`src/rtl/dma_path_top.sv`:
```
// DMA loopback datapath: BRAM -> MM2S engine -> 128-bit stream -> S2MM engine -> BRAM.
// Optional feature macro: DMA_PATH_FIFO_EN inserts a 4-entry stream FIFO between the engines.

module dma_path_bram #(
    parameter int ADDR_W = 8,
    parameter int DATA_W = 128
) (
    input  logic              clk,
    input  logic              rd_en,
    input  logic [ADDR_W-1:0] rd_addr,
    output logic [DATA_W-1:0] rd_data,
    input  logic              wr_en,
    input  logic [ADDR_W-1:0] wr_addr,
    input  logic [DATA_W-1:0] wr_data
);
    logic [DATA_W-1:0] mem [0:2**ADDR_W-1];

    // NOTE: storage and read register have no reset; BRAM contents survive rstn.
    always_ff @(posedge clk) begin
        if (wr_en) mem[wr_addr] <= wr_data;
        if (rd_en) rd_data <= mem[rd_addr];
    end
endmodule

module dma_path_top #(
    parameter int ADDR_W = 8,
    parameter int DATA_W = 128
) (
    input  logic              clk,
    input  logic              rstn,
    input  logic              go_mm2s,
    input  logic              go_s2mm,
    input  logic [31:0]       byte_len,
    input  logic [ADDR_W-1:0] in_base,
    input  logic [ADDR_W-1:0] out_base,
    output logic              mm2s_done,
    output logic              s2mm_done
);
    typedef enum logic [1:0] {IDLE, RUN, DONE} state_t;

    function automatic logic [31:0] beat_count(input logic [31:0] len);
        logic [32:0] sum;
        sum = {1'b0, len} + 33'd15;
        return 32'(sum >> 4);
    endfunction

    state_t            mm2s_st, s2mm_st;
    logic [ADDR_W-1:0] rd_base, wr_base, rd_addr, wr_addr;
    logic [31:0]       rd_n, rd_issued, wr_n, wr_cnt, go_beats;
    logic              rd_en, wr_en;
    logic [DATA_W-1:0] rd_data;
    logic              m_valid, m_last, m_ready;
    logic [DATA_W-1:0] m_data;
    logic              s_valid, s_last, s_ready;
    logic [DATA_W-1:0] s_data;

    assign go_beats = beat_count(byte_len);

    dma_path_bram #(.ADDR_W(ADDR_W), .DATA_W(DATA_W)) u_bram (
        .clk     (clk),
        .rd_en   (rd_en),
        .rd_addr (rd_addr),
        .rd_data (rd_data),
        .wr_en   (wr_en),
        .wr_addr (wr_addr),
        .wr_data (s_data)
    );

    // The BRAM read register is the MM2S prefetch stage; a read is issued only
    // when that stage is empty or being drained, so nothing is ever overwritten.
    assign m_data  = rd_data;
    assign rd_en   = (mm2s_st == RUN) && (rd_issued != rd_n) && (!m_valid || m_ready);
    assign rd_addr = rd_base + rd_issued[ADDR_W-1:0];

    // NOTE: state registers use non-blocking assignments so every block sees pre-edge values.
    always_ff @(posedge clk or negedge rstn) begin
        if (!rstn) begin
            mm2s_st   <= IDLE;
            mm2s_done <= 1'b0;
            m_valid   <= 1'b0;
            m_last    <= 1'b0;
            rd_base   <= '0;
            rd_n      <= '0;
            rd_issued <= '0;
        end else if (mm2s_st == RUN) begin
            if (rd_en) begin
                rd_issued <= rd_issued + 32'd1;
                m_valid   <= 1'b1;
                m_last    <= (rd_issued == rd_n - 32'd1);
            end else if (m_valid && m_ready) begin
                m_valid <= 1'b0;
            end
            if (m_valid && m_ready && m_last) begin
                mm2s_st   <= DONE;
                mm2s_done <= 1'b1;
            end
        end else if (go_mm2s) begin
            rd_base   <= in_base;
            rd_n      <= go_beats;
            rd_issued <= '0;
            m_valid   <= 1'b0;
            if (go_beats == 32'd0) begin
                mm2s_st   <= DONE;
                mm2s_done <= 1'b1;
            end else begin
                mm2s_st   <= RUN;
                mm2s_done <= 1'b0;
            end
        end
    end

    assign s_ready = (s2mm_st == RUN);
    assign wr_en   = s_valid && s_ready;
    assign wr_addr = wr_base + wr_cnt[ADDR_W-1:0];

    always_ff @(posedge clk or negedge rstn) begin
        if (!rstn) begin
            s2mm_st   <= IDLE;
            s2mm_done <= 1'b0;
            wr_base   <= '0;
            wr_n      <= '0;
            wr_cnt    <= '0;
        end else if (s2mm_st == RUN) begin
            if (wr_en) begin
                wr_cnt <= wr_cnt + 32'd1;
                if (s_last || (wr_cnt == wr_n - 32'd1)) begin
                    s2mm_st   <= DONE;
                    s2mm_done <= 1'b1;
                end
            end
        end else if (go_s2mm) begin
            wr_base <= out_base;
            wr_n    <= go_beats;
            wr_cnt  <= '0;
            if (go_beats == 32'd0) begin
                s2mm_st   <= DONE;
                s2mm_done <= 1'b1;
            end else begin
                s2mm_st   <= RUN;
                s2mm_done <= 1'b0;
            end
        end
    end

`ifdef DMA_PATH_FIFO_EN
    logic [DATA_W:0] fifo_mem [0:3];
    logic [1:0]      fifo_wp, fifo_rp;
    logic [2:0]      fifo_cnt;
    logic            push, pop;

    assign m_ready          = (fifo_cnt != 3'd4);
    assign s_valid          = (fifo_cnt != 3'd0);
    assign {s_last, s_data} = fifo_mem[fifo_rp];
    assign push             = m_valid && m_ready;
    assign pop              = s_valid && s_ready;

    always_ff @(posedge clk) begin
        if (push) fifo_mem[fifo_wp] <= {m_last, m_data};
    end

    always_ff @(posedge clk or negedge rstn) begin
        if (!rstn) begin
            fifo_wp  <= '0;
            fifo_rp  <= '0;
            fifo_cnt <= '0;
        end else begin
            if (push) fifo_wp <= fifo_wp + 2'd1;
            if (pop)  fifo_rp <= fifo_rp + 2'd1;
            case ({push, pop})
                2'b10:   fifo_cnt <= fifo_cnt + 3'd1;
                2'b01:   fifo_cnt <= fifo_cnt - 3'd1;
                default: fifo_cnt <= fifo_cnt;
            endcase
        end
    end
`else
    assign s_valid = m_valid;
    assign s_data  = m_data;
    assign s_last  = m_last;
    assign m_ready = s_ready;
`endif
endmodule

```
`config.mk`:
```
export PLATFORM = asap7
export DESIGN_NAME = dma_path_top
export DESIGN_NICKNAME = d
export VERILOG_FILES = /design/src/rtl/dma_path_top.sv
export SDC_FILE = /design/constraint.sdc
export NUM_CORES = 1
export LEC_CHECK = 0
export ABC_AREA = 1
export BUFFER_PORTS_ARGS = -buffer_cell BUFx2_ASAP7_75t_R
export CORE_MARGIN = 1
export CORE_UTILIZATION = 55
export CORNER = BC
export CTS_BUF_LIST = BUFx16f_ASAP7_75t_R
export DETAILED_ROUTE_END_ITERATION = 10
export GPL_TIMING_DRIVEN = 0
export MAX_ROUTING_LAYER = M5
export PLACE_DENSITY = 0.74
export SETUP_SLACK_MARGIN = 40.0
export SYNTH_ARGS = -nofsm -noshare
export SYNTH_HDL_FRONTEND = slang
export SYNTH_SLANG_ARGS = --single-unit
```
`constraint.sdc`:
```
# times in ps, capacitances in fF
create_clock -name clk -period 420 [get_ports clk]
set_clock_uncertainty 5 [all_clocks]
set_input_delay 21 -clock clk [delete_from_list [all_inputs] [get_ports clk]]
set_output_delay 21 -clock clk [all_outputs]
set_load 5 [all_outputs]
```
==> impl_metrics.py, run 1 <==
metrics = {
    "power": {
        "pwr-share-comb_pct": 52.1,
        "switchingPower_mw": 1.199,
        "power.share.sequential_pct": 25.9,
        "switching_share_pct": 44.18,
        "clock_power_share_pct": 21.9,
        "p_int_mw": 1.515,
        "leakagePower_nw": 92.90,
        "power_density_nw_per_um2": 15660,
        "max-vdd-ir-drop_v": 0.007573,
    },
    "clock_network": {
        "clk_pin_slew_ps": 10,
        "clockBufferDepth": 2,
        "cts_max_level": 4,
        "cts_resized": 0,
        "cts.sinks": 128,
        "tritoncts": "built",
        "clk_latency_ps": 48,
        "root_buffer": "BUFx16f",
        "numCtsBuffers": 17,
    },
    "worst_setup_path": {
        "end_kind": "flip-flop",
        "critPathLaunchType": "flip-flop",
        "worst-path-stages": 10,
        "path_buf_inv": 2,
        "critPathMaxFanout": 9,
        "cpLargestDelayFamily": "simple AND/OR/NAND/NOR gates",
        "cp_slowest_cell": "DFFASRHQNx1",
        "reg2reg_depth": 10,
        "required_ps": 445,
        "cp_slowest_stage_delay_ps": 51,
        "cp_cell_sequence": "INVx2 -> NOR2x2 -> NOR2x1 -> NOR2x1 -> INVx1 -> AND3x1 -> AND4x1 -> NAND2x1 -> OA21x2 -> NOR3x1",
        "crit_arrival_ps": 346,
        "crit_top_cell": "NOR2x1",
        "critical_path_class": "flip-flop to flip-flop",
    },
    "timing": {
        "setup_viol": 0,
        "maxSlewViolCount": 0,
        "hold_viol": 0,
        "max_slew_margin_pct": 66.47,
        "whs_ps": 1.808,
        "rsz0062_at_grt": "no",
        "tns_ps": 0,
        "tightest_slew_ps": 107.3,
        "finalCriticalPeriod_ps": 321.2,
        "fmax_ghz": 3.113,
        "timing.final.crit_share_pct": 76.48,
    },
    "synth": {
        "synth-seq-cells": 128,
        "synth-simple-area-share_pct": 35.85,
        "synth_warnings": 1,
        "syn-instance-count": 1220,
        "synth_cell_types": 32,
        "yosys.area_share.xor_xnor_pct": 11.05,
        "seq_area_frac_synth_pct": 31.54,
        "synth-adder-area-share_pct": 0,
        "avgSynthCellArea_um2": 0.1261,
        "synth-compound-area-share_pct": 15.40,
        "synth_comb_area_leader": "simple AND/OR/NAND/NOR gates",
        "netlist_area_um2": 153.9,
    },
    "route": {
        "drt_first_pass_iters": 4,
        "routed_via_density": 7.030,
        "wl_m3_um": 1495,
        "wl_um": 3275,
        "wl_m4_um": 404,
        "dr.max_layer_used": "M5",
        "num_vias": 10890,
        "wire_per_inst_um": 2.114,
        "drtIter0Drc": 238,
        "drc_errors": 0,
        "wl_m2_um": 1343,
        "ant_nets": 0,
    },
    "layout": {
        "finalNetCount": 1468,
        "drive_gt1_share_pct": 22.21,
        "syn2layout_area_growth_pct": 12.65,
        "post-route-util_pct": 63.07,
        "multi_input_area_um2": 95.85,
        "fillers": 1572,
        "diodes": 0,
        "seq_area_um2": 48.52,
    },
    "floorplanning": {
        "pin_count": 54,
        "die_y_um": 18.73,
        "row_count": 61,
        "dieWidth_um": 18.73,
        "dieArea_um2": 350.6,
        "start_util_pct": 55.99,
        "core_area_um2": 274.8,
    },
    "place": {
        "portBuffers": 37,
        "dp_hpwl_um": 2609,
        "gp_congestion": 0.6614,
    },
    "grt": {
        "grt_usage_pct": 15.33,
        "grt_overflow": 0,
        "grt_pass1_wl_um": 5151,
        "grt_pass1_vias": 9977,
        "grt_max_degree": 54,
    },
    "hold_path": {
        "hold_path_class": "input pin to flip-flop",
        "holdPathStages": 3,
    },
    "status": {
        "run_status": "completed",
    },
    "run": {
        "cap_violations": 0,
    },
}
## cells in the final DEF, fill, tap and decap left out, drive strengths merged
master	n
NOR2	201
INV	179
NAND2	144
DFFASRHQN	128
TIEHI	128
AO21	95
BUF	94
AND2	63
XOR2	63
AND3	47
OAI21	47
AOI21	45
XNOR2	43
NAND3	38
OA21	27
NOR3	26
AND4	18
OR4	15
OR2	5
OR3	4
AO32	4
AOI211	4
OR5	3
OAI22	2
AOI22	2
AND5	1
OA22	1
## tightest hold or removal path, stage by stage
cell and delay, ps:
BUFx2 14, XOR2x2 21, AOI21x1 7
## logic make-up after synthesis
kind of cell	count (synthesis)
xor gates and xnor gates	106
DFF	128
AOI/OAI and AO/OA	227
buffers and inverters	193
and+or+nand+nor	565
other	1
## final timing paths
kind                              startpoint           end  slack, ps
max in group asynchronous               rstn    wr_cnt[24]        321
min in group asynchronous               rstn  rd_issued[2]         13
worst min-delay path            byte_len[14]      wr_n[10]          2
worst max register to register     s2mm_done    wr_cnt[28]         99
worst min register to register    wr_cnt[24]    wr_cnt[24]         41
worst max-delay path               s2mm_done    wr_cnt[28]         99
## cells in the mapped netlist
cell	instances	area share, %
NOR2x1	196	11
INVx1	163	4.6
NAND2x1	141	8.0
DFFASRHQNx1	128	32
AO21x1	95	5.4
AND2x2	63	3.6
XOR2x2	63	6.6
AND3x1	47	2.7
OAI21x1	47	3.6
AOI21x1	45	3.4
XNOR2x2	43	4.5
NAND3x1	38	4.0
OA21x2	27	1.8
NOR3x1	26	2.7
BUFx2	23	1.1
AND4x1	18	1.2
OR4x1	15	0.99
NOR2x2	5	0.47
OR2x2	5	0.28
AO32x1	4	0.30
AOI211x1	4	0.45
OR3x1	4	0.23
INVx2	3	0.11
NAND2x2	3	0.28
OR5x1	3	0.23
AOI22x1	2	0.19
BUFx3	2	0.11
BUFx6f	2	0.19
OAI22x1	2	0.19
AND5x1	1	0.076
OA22x2	1	0.095
TIEHIx1	1	0.028
## power groups by stage
| stage | sequential [mW] | clock [mW] | combinational (mW) |
|---|---|---|---|
| 2_1_floorplan | 0.681 | 0 | 1.24 |
| 3_3_place_gp | 0.709 | 0 | 1.39 |
| 3_5_place_dp | 0.708 | 0 | 1.40 |
| 4_1_cts | 0.703 | 0.598 | 1.41 |
| 5_1_grt | 0.711 | 0.615 | 1.47 |
| 6_report | 0.703 | 0.596 | 1.42 |
## flip-flops by register name, indices dropped and copies added, names as in the netlist
signal	flops
wr_cnt	32
mm2s_st	1
wr_n	29
m_last	1
s2mm_st	1
s2mm_done	1
rd_issued	32
m_valid	1
rd_n	29
mm2s_done	1
## metrics by stage
step                      instances  setup slack (ps)  instance area [um^2]  power, mW
after floorplan                1347             136.9                 159.4      1.923
after global placement         1506             105.7                 165.7      2.098
after detailed placement       1508             105.4                 166.3      2.112
after CTS                      1549             101.4                 173.3      2.712
after global routing           1549             89.49                 173.3      2.800
final                          1549             98.79                 173.3      2.714
## repair_timing
action | 4_1_cts | 5_1_grt
setup buffers | 0 | 0
hold buffers | 11 | 0
hold endpoints to repair | 42 | 0
## layer usage
layer | vias up | global-route usage [%]
M3 | 636 | 21.70
M4 | 35 | 2.968
M6 | 0 | -
M1 | 4176 | -
M5 | 0 | 1.749
M7 | - | -
M2 | 6043 | 31.45
## layout make-up
cell class | count | share of cell area (%)
Clock inverter | 13 | 0.4290
Tap cell | 122 | 2.052
Timing Repair Buffer | 50 | 2.397
Clock buffer | 17 | 3.146
Buffer | 27 | 1.237
Tie cell | 128 | 3.230
Multi-Input combinational cell | 898 | 55.30
Sequential cell | 128 | 27.99
Inverter | 166 | 4.214
No activity file was read; power rests on OpenSTA's default activity.
==> run 2: changes to the inputs <==
--- a/config.mk
+++ b/config.mk
@@ -14,7 +14,7 @@
 export DETAILED_ROUTE_END_ITERATION = 10
 export GPL_TIMING_DRIVEN = 0
 export MAX_ROUTING_LAYER = M5
-export PLACE_DENSITY = 0.74
+export PLACE_DENSITY = 0.76
 export SETUP_SLACK_MARGIN = 40.0
 export SYNTH_ARGS = -nofsm -noshare
 export SYNTH_HDL_FRONTEND = slang
==> constraint.sdc (replaced) <==
# times in ps, capacitances in fF
create_clock -name clk -period 260 [get_ports clk]
set_clock_uncertainty 5 [all_clocks]
set_input_delay 13 -clock clk [delete_from_list [all_inputs] [get_ports clk]]
set_output_delay 13 -clock clk [all_outputs]
set_load 5 [all_outputs]
==> impl_metrics.py, run 2 (same netlist as run 1, synthesis figures left out) <==
metrics = {
    "power": {
        "power_density_nw_per_um2": 25920,
        "max-vdd-ir-drop_v": 0.01416,
        "leakagePower_nw": 108.7,
    },
    "timing": {
        "hold_viol": 0,
        "whs_ps": 2.645,
        "finalCriticalPeriod_ps": 278.3,
        "tightest_slew_ps": 103.9,
        "timing.final.crit_share_pct": 107.0,
        "postLayoutSetupSlackWorst_ps": -18.28,
        "fmax_ghz": 3.593,
        "maxSlewViolCount": 0,
        "setup_viol": 28,
        "rsz0062_at_grt": "yes",
        "max_slew_margin_pct": 67.52,
    },
    "worst_setup_path": {
        "crit_arrival_ps": 313,
        "critPathLaunchType": "flip-flop",
        "cp_slowest_stage_delay_ps": 41,
        "required_ps": 294,
        "critPathMaxFanout": 7,
        "cp_slowest_cell": "DFFASRHQNx1",
        "end_kind": "flip-flop",
        "cp_cell_sequence": "BUFx6f -> NAND2x2 -> NOR2x2 -> NAND2x2 -> INVx2 -> NAND2x2 -> BUFx3 -> NOR3x1 -> OAI21x1 -> NOR3x1 -> NAND2x1 -> NOR2x1 -> INVx1 -> OAI21x1 -> NAND2x1 -> OAI21x1",
        "critical_path_class": "flip-flop to flip-flop",
    },
    "layout": {
        "final_cells": 1665,
        "top_regs": "rd_issued: 32 flops, wr_cnt: 32 flops",
        "syn2layout_area_growth_pct": 22.79,
        "drive_gt1_share_pct": 32.73,
        "diodes": 0,
        "final_cell_mix": "NOR2x1 (175), INVx1 (153), DFFASRHQNx1 (128), TIEHIx1 (128), NAND2x1 (115)",
        "finalNetCount": 1584,
        "final_common_cell": "NOR2x1",
    },
    "route": {
        "wl_m3_um": 1680,
        "wl_m2_um": 1361,
        "drc_errors": 0,
        "wl_um": 3481,
        "wl_m4_um": 407,
        "drt_first_pass_iters": 4,
        "num_vias": 11510,
        "wire_per_inst_um": 2.091,
        "routed_via_density": 6.911,
        "ant_nets": 0,
        "drtIter0Drc": 254,
    },
    "place": {
        "dp_hpwl_um": 2573,
        "portBuffers": 37,
        "gp_congestion": 0.6631,
        "dp_worst_setup_slack_ps": -42.32,
        "place_inst": 1508,
    },
    "grt": {
        "grt_overflow": 0,
        "grt_usage_pct": 16.14,
        "grt_max_degree": 57,
        "grt_pass1_wl_um": 5432,
        "grt_pass1_vias": 10400,
    },
    "status": {
        "failed_checks": "setup timing",
        "run_status": "finished, violations left",
    },
    "clock_network": {
        "clk_pin_slew_ps": 9,
        "cts_max_level": 4,
        "tritoncts": "built",
        "cts.sinks": 128,
        "numCtsBuffers": 17,
        "clk_latency_ps": 48,
        "clockBufferDepth": 2,
        "root_buffer": "BUFx16f",
    },
    "run": {
        "cap_violations": 0,
    },
    "floorplanning": {
        "row_count": 61,
        "die_y_um": 18.73,
        "dieArea_um2": 350.6,
        "start_util_pct": 55.99,
        "core_area_um2": 274.8,
        "pin_count": 54,
        "dieWidth_um": 18.73,
    },
    "hold_path": {
        "hold_path_class": "input pin to flip-flop",
    },
}
## run 2: cell types whose count changed in the layout (fill, tap and decap cells not counted), sizes merged
cell  change
BUF     +116
## run 2: repair_timing
item	in CTS	in global routing
hold buffers	26	0
setup buffers	87	13
endpoints found under the setup margin	84	61
gates cloned	1	0
endpoints found under the hold margin	62	0
resized for setup	46	16
pin swaps	66	24
## run 2: report_power, final
part	switching [mW]	internal [mW]
Sequential	0.225	0.861
Combinational	1.52	1.32
Clock	0.354	0.611
## run 2: path summary, 6_finish.rpt
check | startpoint | depth (start not counted) | slack (ps) | endpoint
worst max-delay path | wr_n[1] | 16 | -18 | s2mm_done
max in group asynchronous | rstn | 7 | 150 | wr_cnt[10]
worst min-delay path | byte_len[16] | 3 | 3 | wr_n[12]
worst min register to register | wr_cnt[24] | 1 | 39 | wr_cnt[24]
min in group asynchronous | rstn | 6 | 16 | rd_issued[28]
worst max register to register | wr_n[1] | 16 | -18 | s2mm_done
## run 2: final cells by class
type,count,area [um^2]
Tap cell,122,3.558
Clock buffer,17,5.453
Sequential cell,128,48.52
Clock inverter,13,0.7727
Tie cell,128,5.599
Buffer,27,2.493
Fill cell,1457,85.89
Inverter,166,7.523
Timing Repair Buffer,166,14.96
Multi-Input combinational cell,898,100.0
## run 2: layer usage
metal  part of all wire [%]  global-route usage (%)  vias up
M7                        0                       -        -
M6                        0                       -        0
M5                     0.92                   1.726        0
M4                       12                   2.562       39
M3                       48                   23.96      666
M2                       39                   32.39     6397
M1                        -                       -     4404
## run 2: worst max-delay path: cells and delay by family (launching register included)
kind	cells	cell delay (ps)
buffers and inverters	4	58
DFF	1	41
AOI/OAI and AO/OA	3	29
and+or+nand+nor	9	129
## run 2: per-stage QoR
step / area, um^2 / setup TNS (ps) / utilization, % / total power, mW
after CTS: 186.9 / -77.10 / 68.00 / 4.837
after floorplan: 161.8 / -139.1 / - / 3.144
final: 188.9 / -194.0 / 68.75 / 4.898
after global routing: 188.9 / -335.1 / 68.75 / 5.035
after detailed placement: 168.7 / -1068 / 61.38 / 3.449
after global placement: 168.0 / -1057 / 61.14 / 3.427
==> run 3: changes to the inputs <==
--- a/config.mk
+++ b/config.mk
@@ -14,7 +14,7 @@
 export DETAILED_ROUTE_END_ITERATION = 10
 export GPL_TIMING_DRIVEN = 0
 export MAX_ROUTING_LAYER = M5
-export PLACE_DENSITY = 0.76
+export PLACE_DENSITY = 0.74
 export SETUP_SLACK_MARGIN = 40.0
 export SYNTH_ARGS = -nofsm -noshare
 export SYNTH_HDL_FRONTEND = slang
==> constraint.sdc (replaced) <==
# times in ps, capacitances in fF
create_clock -name clk -period 340 [get_ports clk]
set_clock_uncertainty 5 [all_clocks]
set_input_delay 17 -clock clk [delete_from_list [all_inputs] [get_ports clk]]
set_output_delay 17 -clock clk [all_outputs]
set_load 5 [all_outputs]
==> impl_metrics.py, run 3 (same netlist as run 1, synthesis figures left out) <==
metrics = {
    "power": {
        "switching_share_pct": 43.65,
        "power_density_nw_per_um2": 19550,
        "power.share.sequential_pct": 24.7,
        "leakagePower_nw": 96.66,
        "p_int_mw": 1.950,
        "pwr-share-comb_pct": 54.0,
        "clock_power_share_pct": 21.3,
        "max-vdd-ir-drop_v": 0.009519,
        "switchingPower_mw": 1.510,
    },
    "layout": {
        "drive_gt1_share_pct": 24.71,
        "diodes": 0,
        "syn2layout_area_growth_pct": 15.03,
        "finalNetCount": 1506,
        "final_common_cell": "NOR2x1",
        "top_regs": "rd_issued: 32 flops, wr_cnt: 32 flops",
        "final_cell_mix": "NOR2x1 (193), INVx1 (164), NAND2x1 (139)",
    },
    "route": {
        "routed_via_density": 6.951,
        "drtIter0Drc": 256,
        "num_vias": 11030,
        "ant_nets": 0,
        "wire_per_inst_um": 2.095,
        "drc_errors": 0,
        "drt_first_pass_iters": 4,
        "wl_um": 3324,
    },
    "worst_setup_path": {
        "reg2reg_depth": 11,
        "r2r_end": "rd_issued[1]",
        "rrSetupSlack_ps": 45,
        "rr_startpoint": "rd_n[2]",
        "critical_path_class": "flip-flop to flip-flop",
        "required_ps": 367,
        "crit_arrival_ps": 322,
        "end_kind": "flip-flop",
        "critPathMaxFanout": 10,
        "critPathLaunchType": "flip-flop",
    },
    "floorplanning": {
        "row_count": 61,
        "dieWidth_um": 18.73,
        "die_y_um": 18.73,
        "pin_count": 54,
        "core_area_um2": 274.8,
        "dieArea_um2": 350.6,
        "start_util_pct": 55.99,
    },
    "clock_network": {
        "cts_max_level": 4,
        "tritoncts": "built",
        "clk_pin_slew_ps": 9,
        "clockBufferDepth": 2,
        "clk_latency_ps": 48,
        "numCtsBuffers": 17,
        "cts.sinks": 128,
        "root_buffer": "BUFx16f",
    },
    "grt": {
        "grt_pass1_vias": 10070,
        "grt_max_degree": 54,
        "grt_usage_pct": 15.46,
        "grt_overflow": 0,
        "grt_pass1_wl_um": 5189,
    },
    "timing": {
        "rsz0062_at_grt": "yes",
        "fmax_ghz": 3.389,
        "tightest_slew_ps": 118.1,
        "timing.final.crit_share_pct": 86.77,
        "tns_ps": 0,
        "postLayoutSetupSlackWorst_ps": 44.97,
        "whs_ps": 3.134,
        "setup_viol": 0,
        "finalCriticalPeriod_ps": 295.0,
        "max_slew_margin_pct": 63.08,
        "hold_viol": 0,
        "maxSlewViolCount": 0,
    },
    "hold_path": {
        "min-delay-start": "byte_len[4]",
        "holdPathStages": 4,
        "hold_path_class": "input pin to flip-flop",
        "hold_end": "rd_n[0]",
    },
    "place": {
        "gp_congestion": 0.6614,
        "dp_worst_setup_slack_ps": 25.40,
        "dp_hpwl_um": 2609,
        "portBuffers": 37,
    },
    "status": {
        "run_status": "completed",
    },
    "run": {
        "cap_violations": 0,
    },
}
run 3: cell types whose count changed in the layout (fill, tap and decap cells not counted), sizes merged:
| cell | delta |
|---|---|
| BUF | -78 |
run 3: repair_timing:
item	in CTS	in global routing
hold endpoints to repair	45	0
endpoints found under the setup margin	26	29
resized for setup	3	6
pin swaps	3	7
setup buffers	8	25
hold buffers	16	0
run 3: final cells by class:
| cell class | instances | area [um^2] |
|---|---|---|
| tie cells | 128 | 5.599 |
| multi-input cells | 898 | 96.14 |
| plain buffers | 27 | 2.158 |
| flip-flops and latches | 128 | 48.52 |
| fillers | 1548 | 97.83 |
| inverters | 166 | 7.348 |
| clock buffers | 17 | 5.453 |
| clock inverters | 13 | 0.7436 |
| repair buffers | 88 | 7.465 |
| well taps | 122 | 3.558 |
run 3: layer usage:
layer	vias up	track usage, %	wire, um
M1	4252	-	-
M2	6075	31.58	1326
M4	39	2.991	450
M7	-	-	0
M6	0	-	0
M3	666	22.01	1515
M5	0	1.749	31
run 3: per-stage QoR:
step | std cells | util, % | power [mW] | instance area, um^2
after CTS | 1562 | 63.52 | 3.380 | 174.6
after global placement | 1506 | 60.28 | 2.591 | 165.7
final | 1587 | 64.40 | 3.460 | 177.0
after detailed placement | 1508 | 60.52 | 2.608 | 166.3
after floorplan | 1347 | - | 2.376 | 159.4
after global routing | 1587 | 64.40 | 3.569 | 177.0
run 3: power by group through the flow:
stage / Sequential, mW / Clock (mW) / Combinational [mW]
3_5_place_dp: 0.875 / 0 / 1.73
4_1_cts: 0.857 / 0.739 / 1.78
6_report: 0.855 / 0.735 / 1.87
3_3_place_gp: 0.876 / 0 / 1.72
2_1_floorplan: 0.841 / 0 / 1.53
5_1_grt: 0.864 / 0.759 / 1.95
run 3: worst max-delay path, stage by stage (launching register included):
cell and delay [ps]:
DFFASRHQNx1 47, BUFx3 19, XOR2x2 23, OR4x1 29, NOR2x1 10, NAND2x1 8, OAI21x1 24, NOR2x2 21
NOR2x2 20, BUFx3 28, OA21x2 22, OA21x2 16
run 3: worst max-delay path by stage:
stage	endpoint	depth (start not counted)	from	slack, ps
after floorplan	m_last	12	rd_n[1]	57
after global placement	rd_issued[7]	12	rd_issued[18]	26
after detailed placement	wr_cnt[28]	10	s2mm_done	25
after CTS	rd_issued[7]	12	rd_n[22]	37
after global routing	wr_cnt[26]	13	wr_cnt[0]	37
final	rd_issued[1]	11	rd_n[2]	45
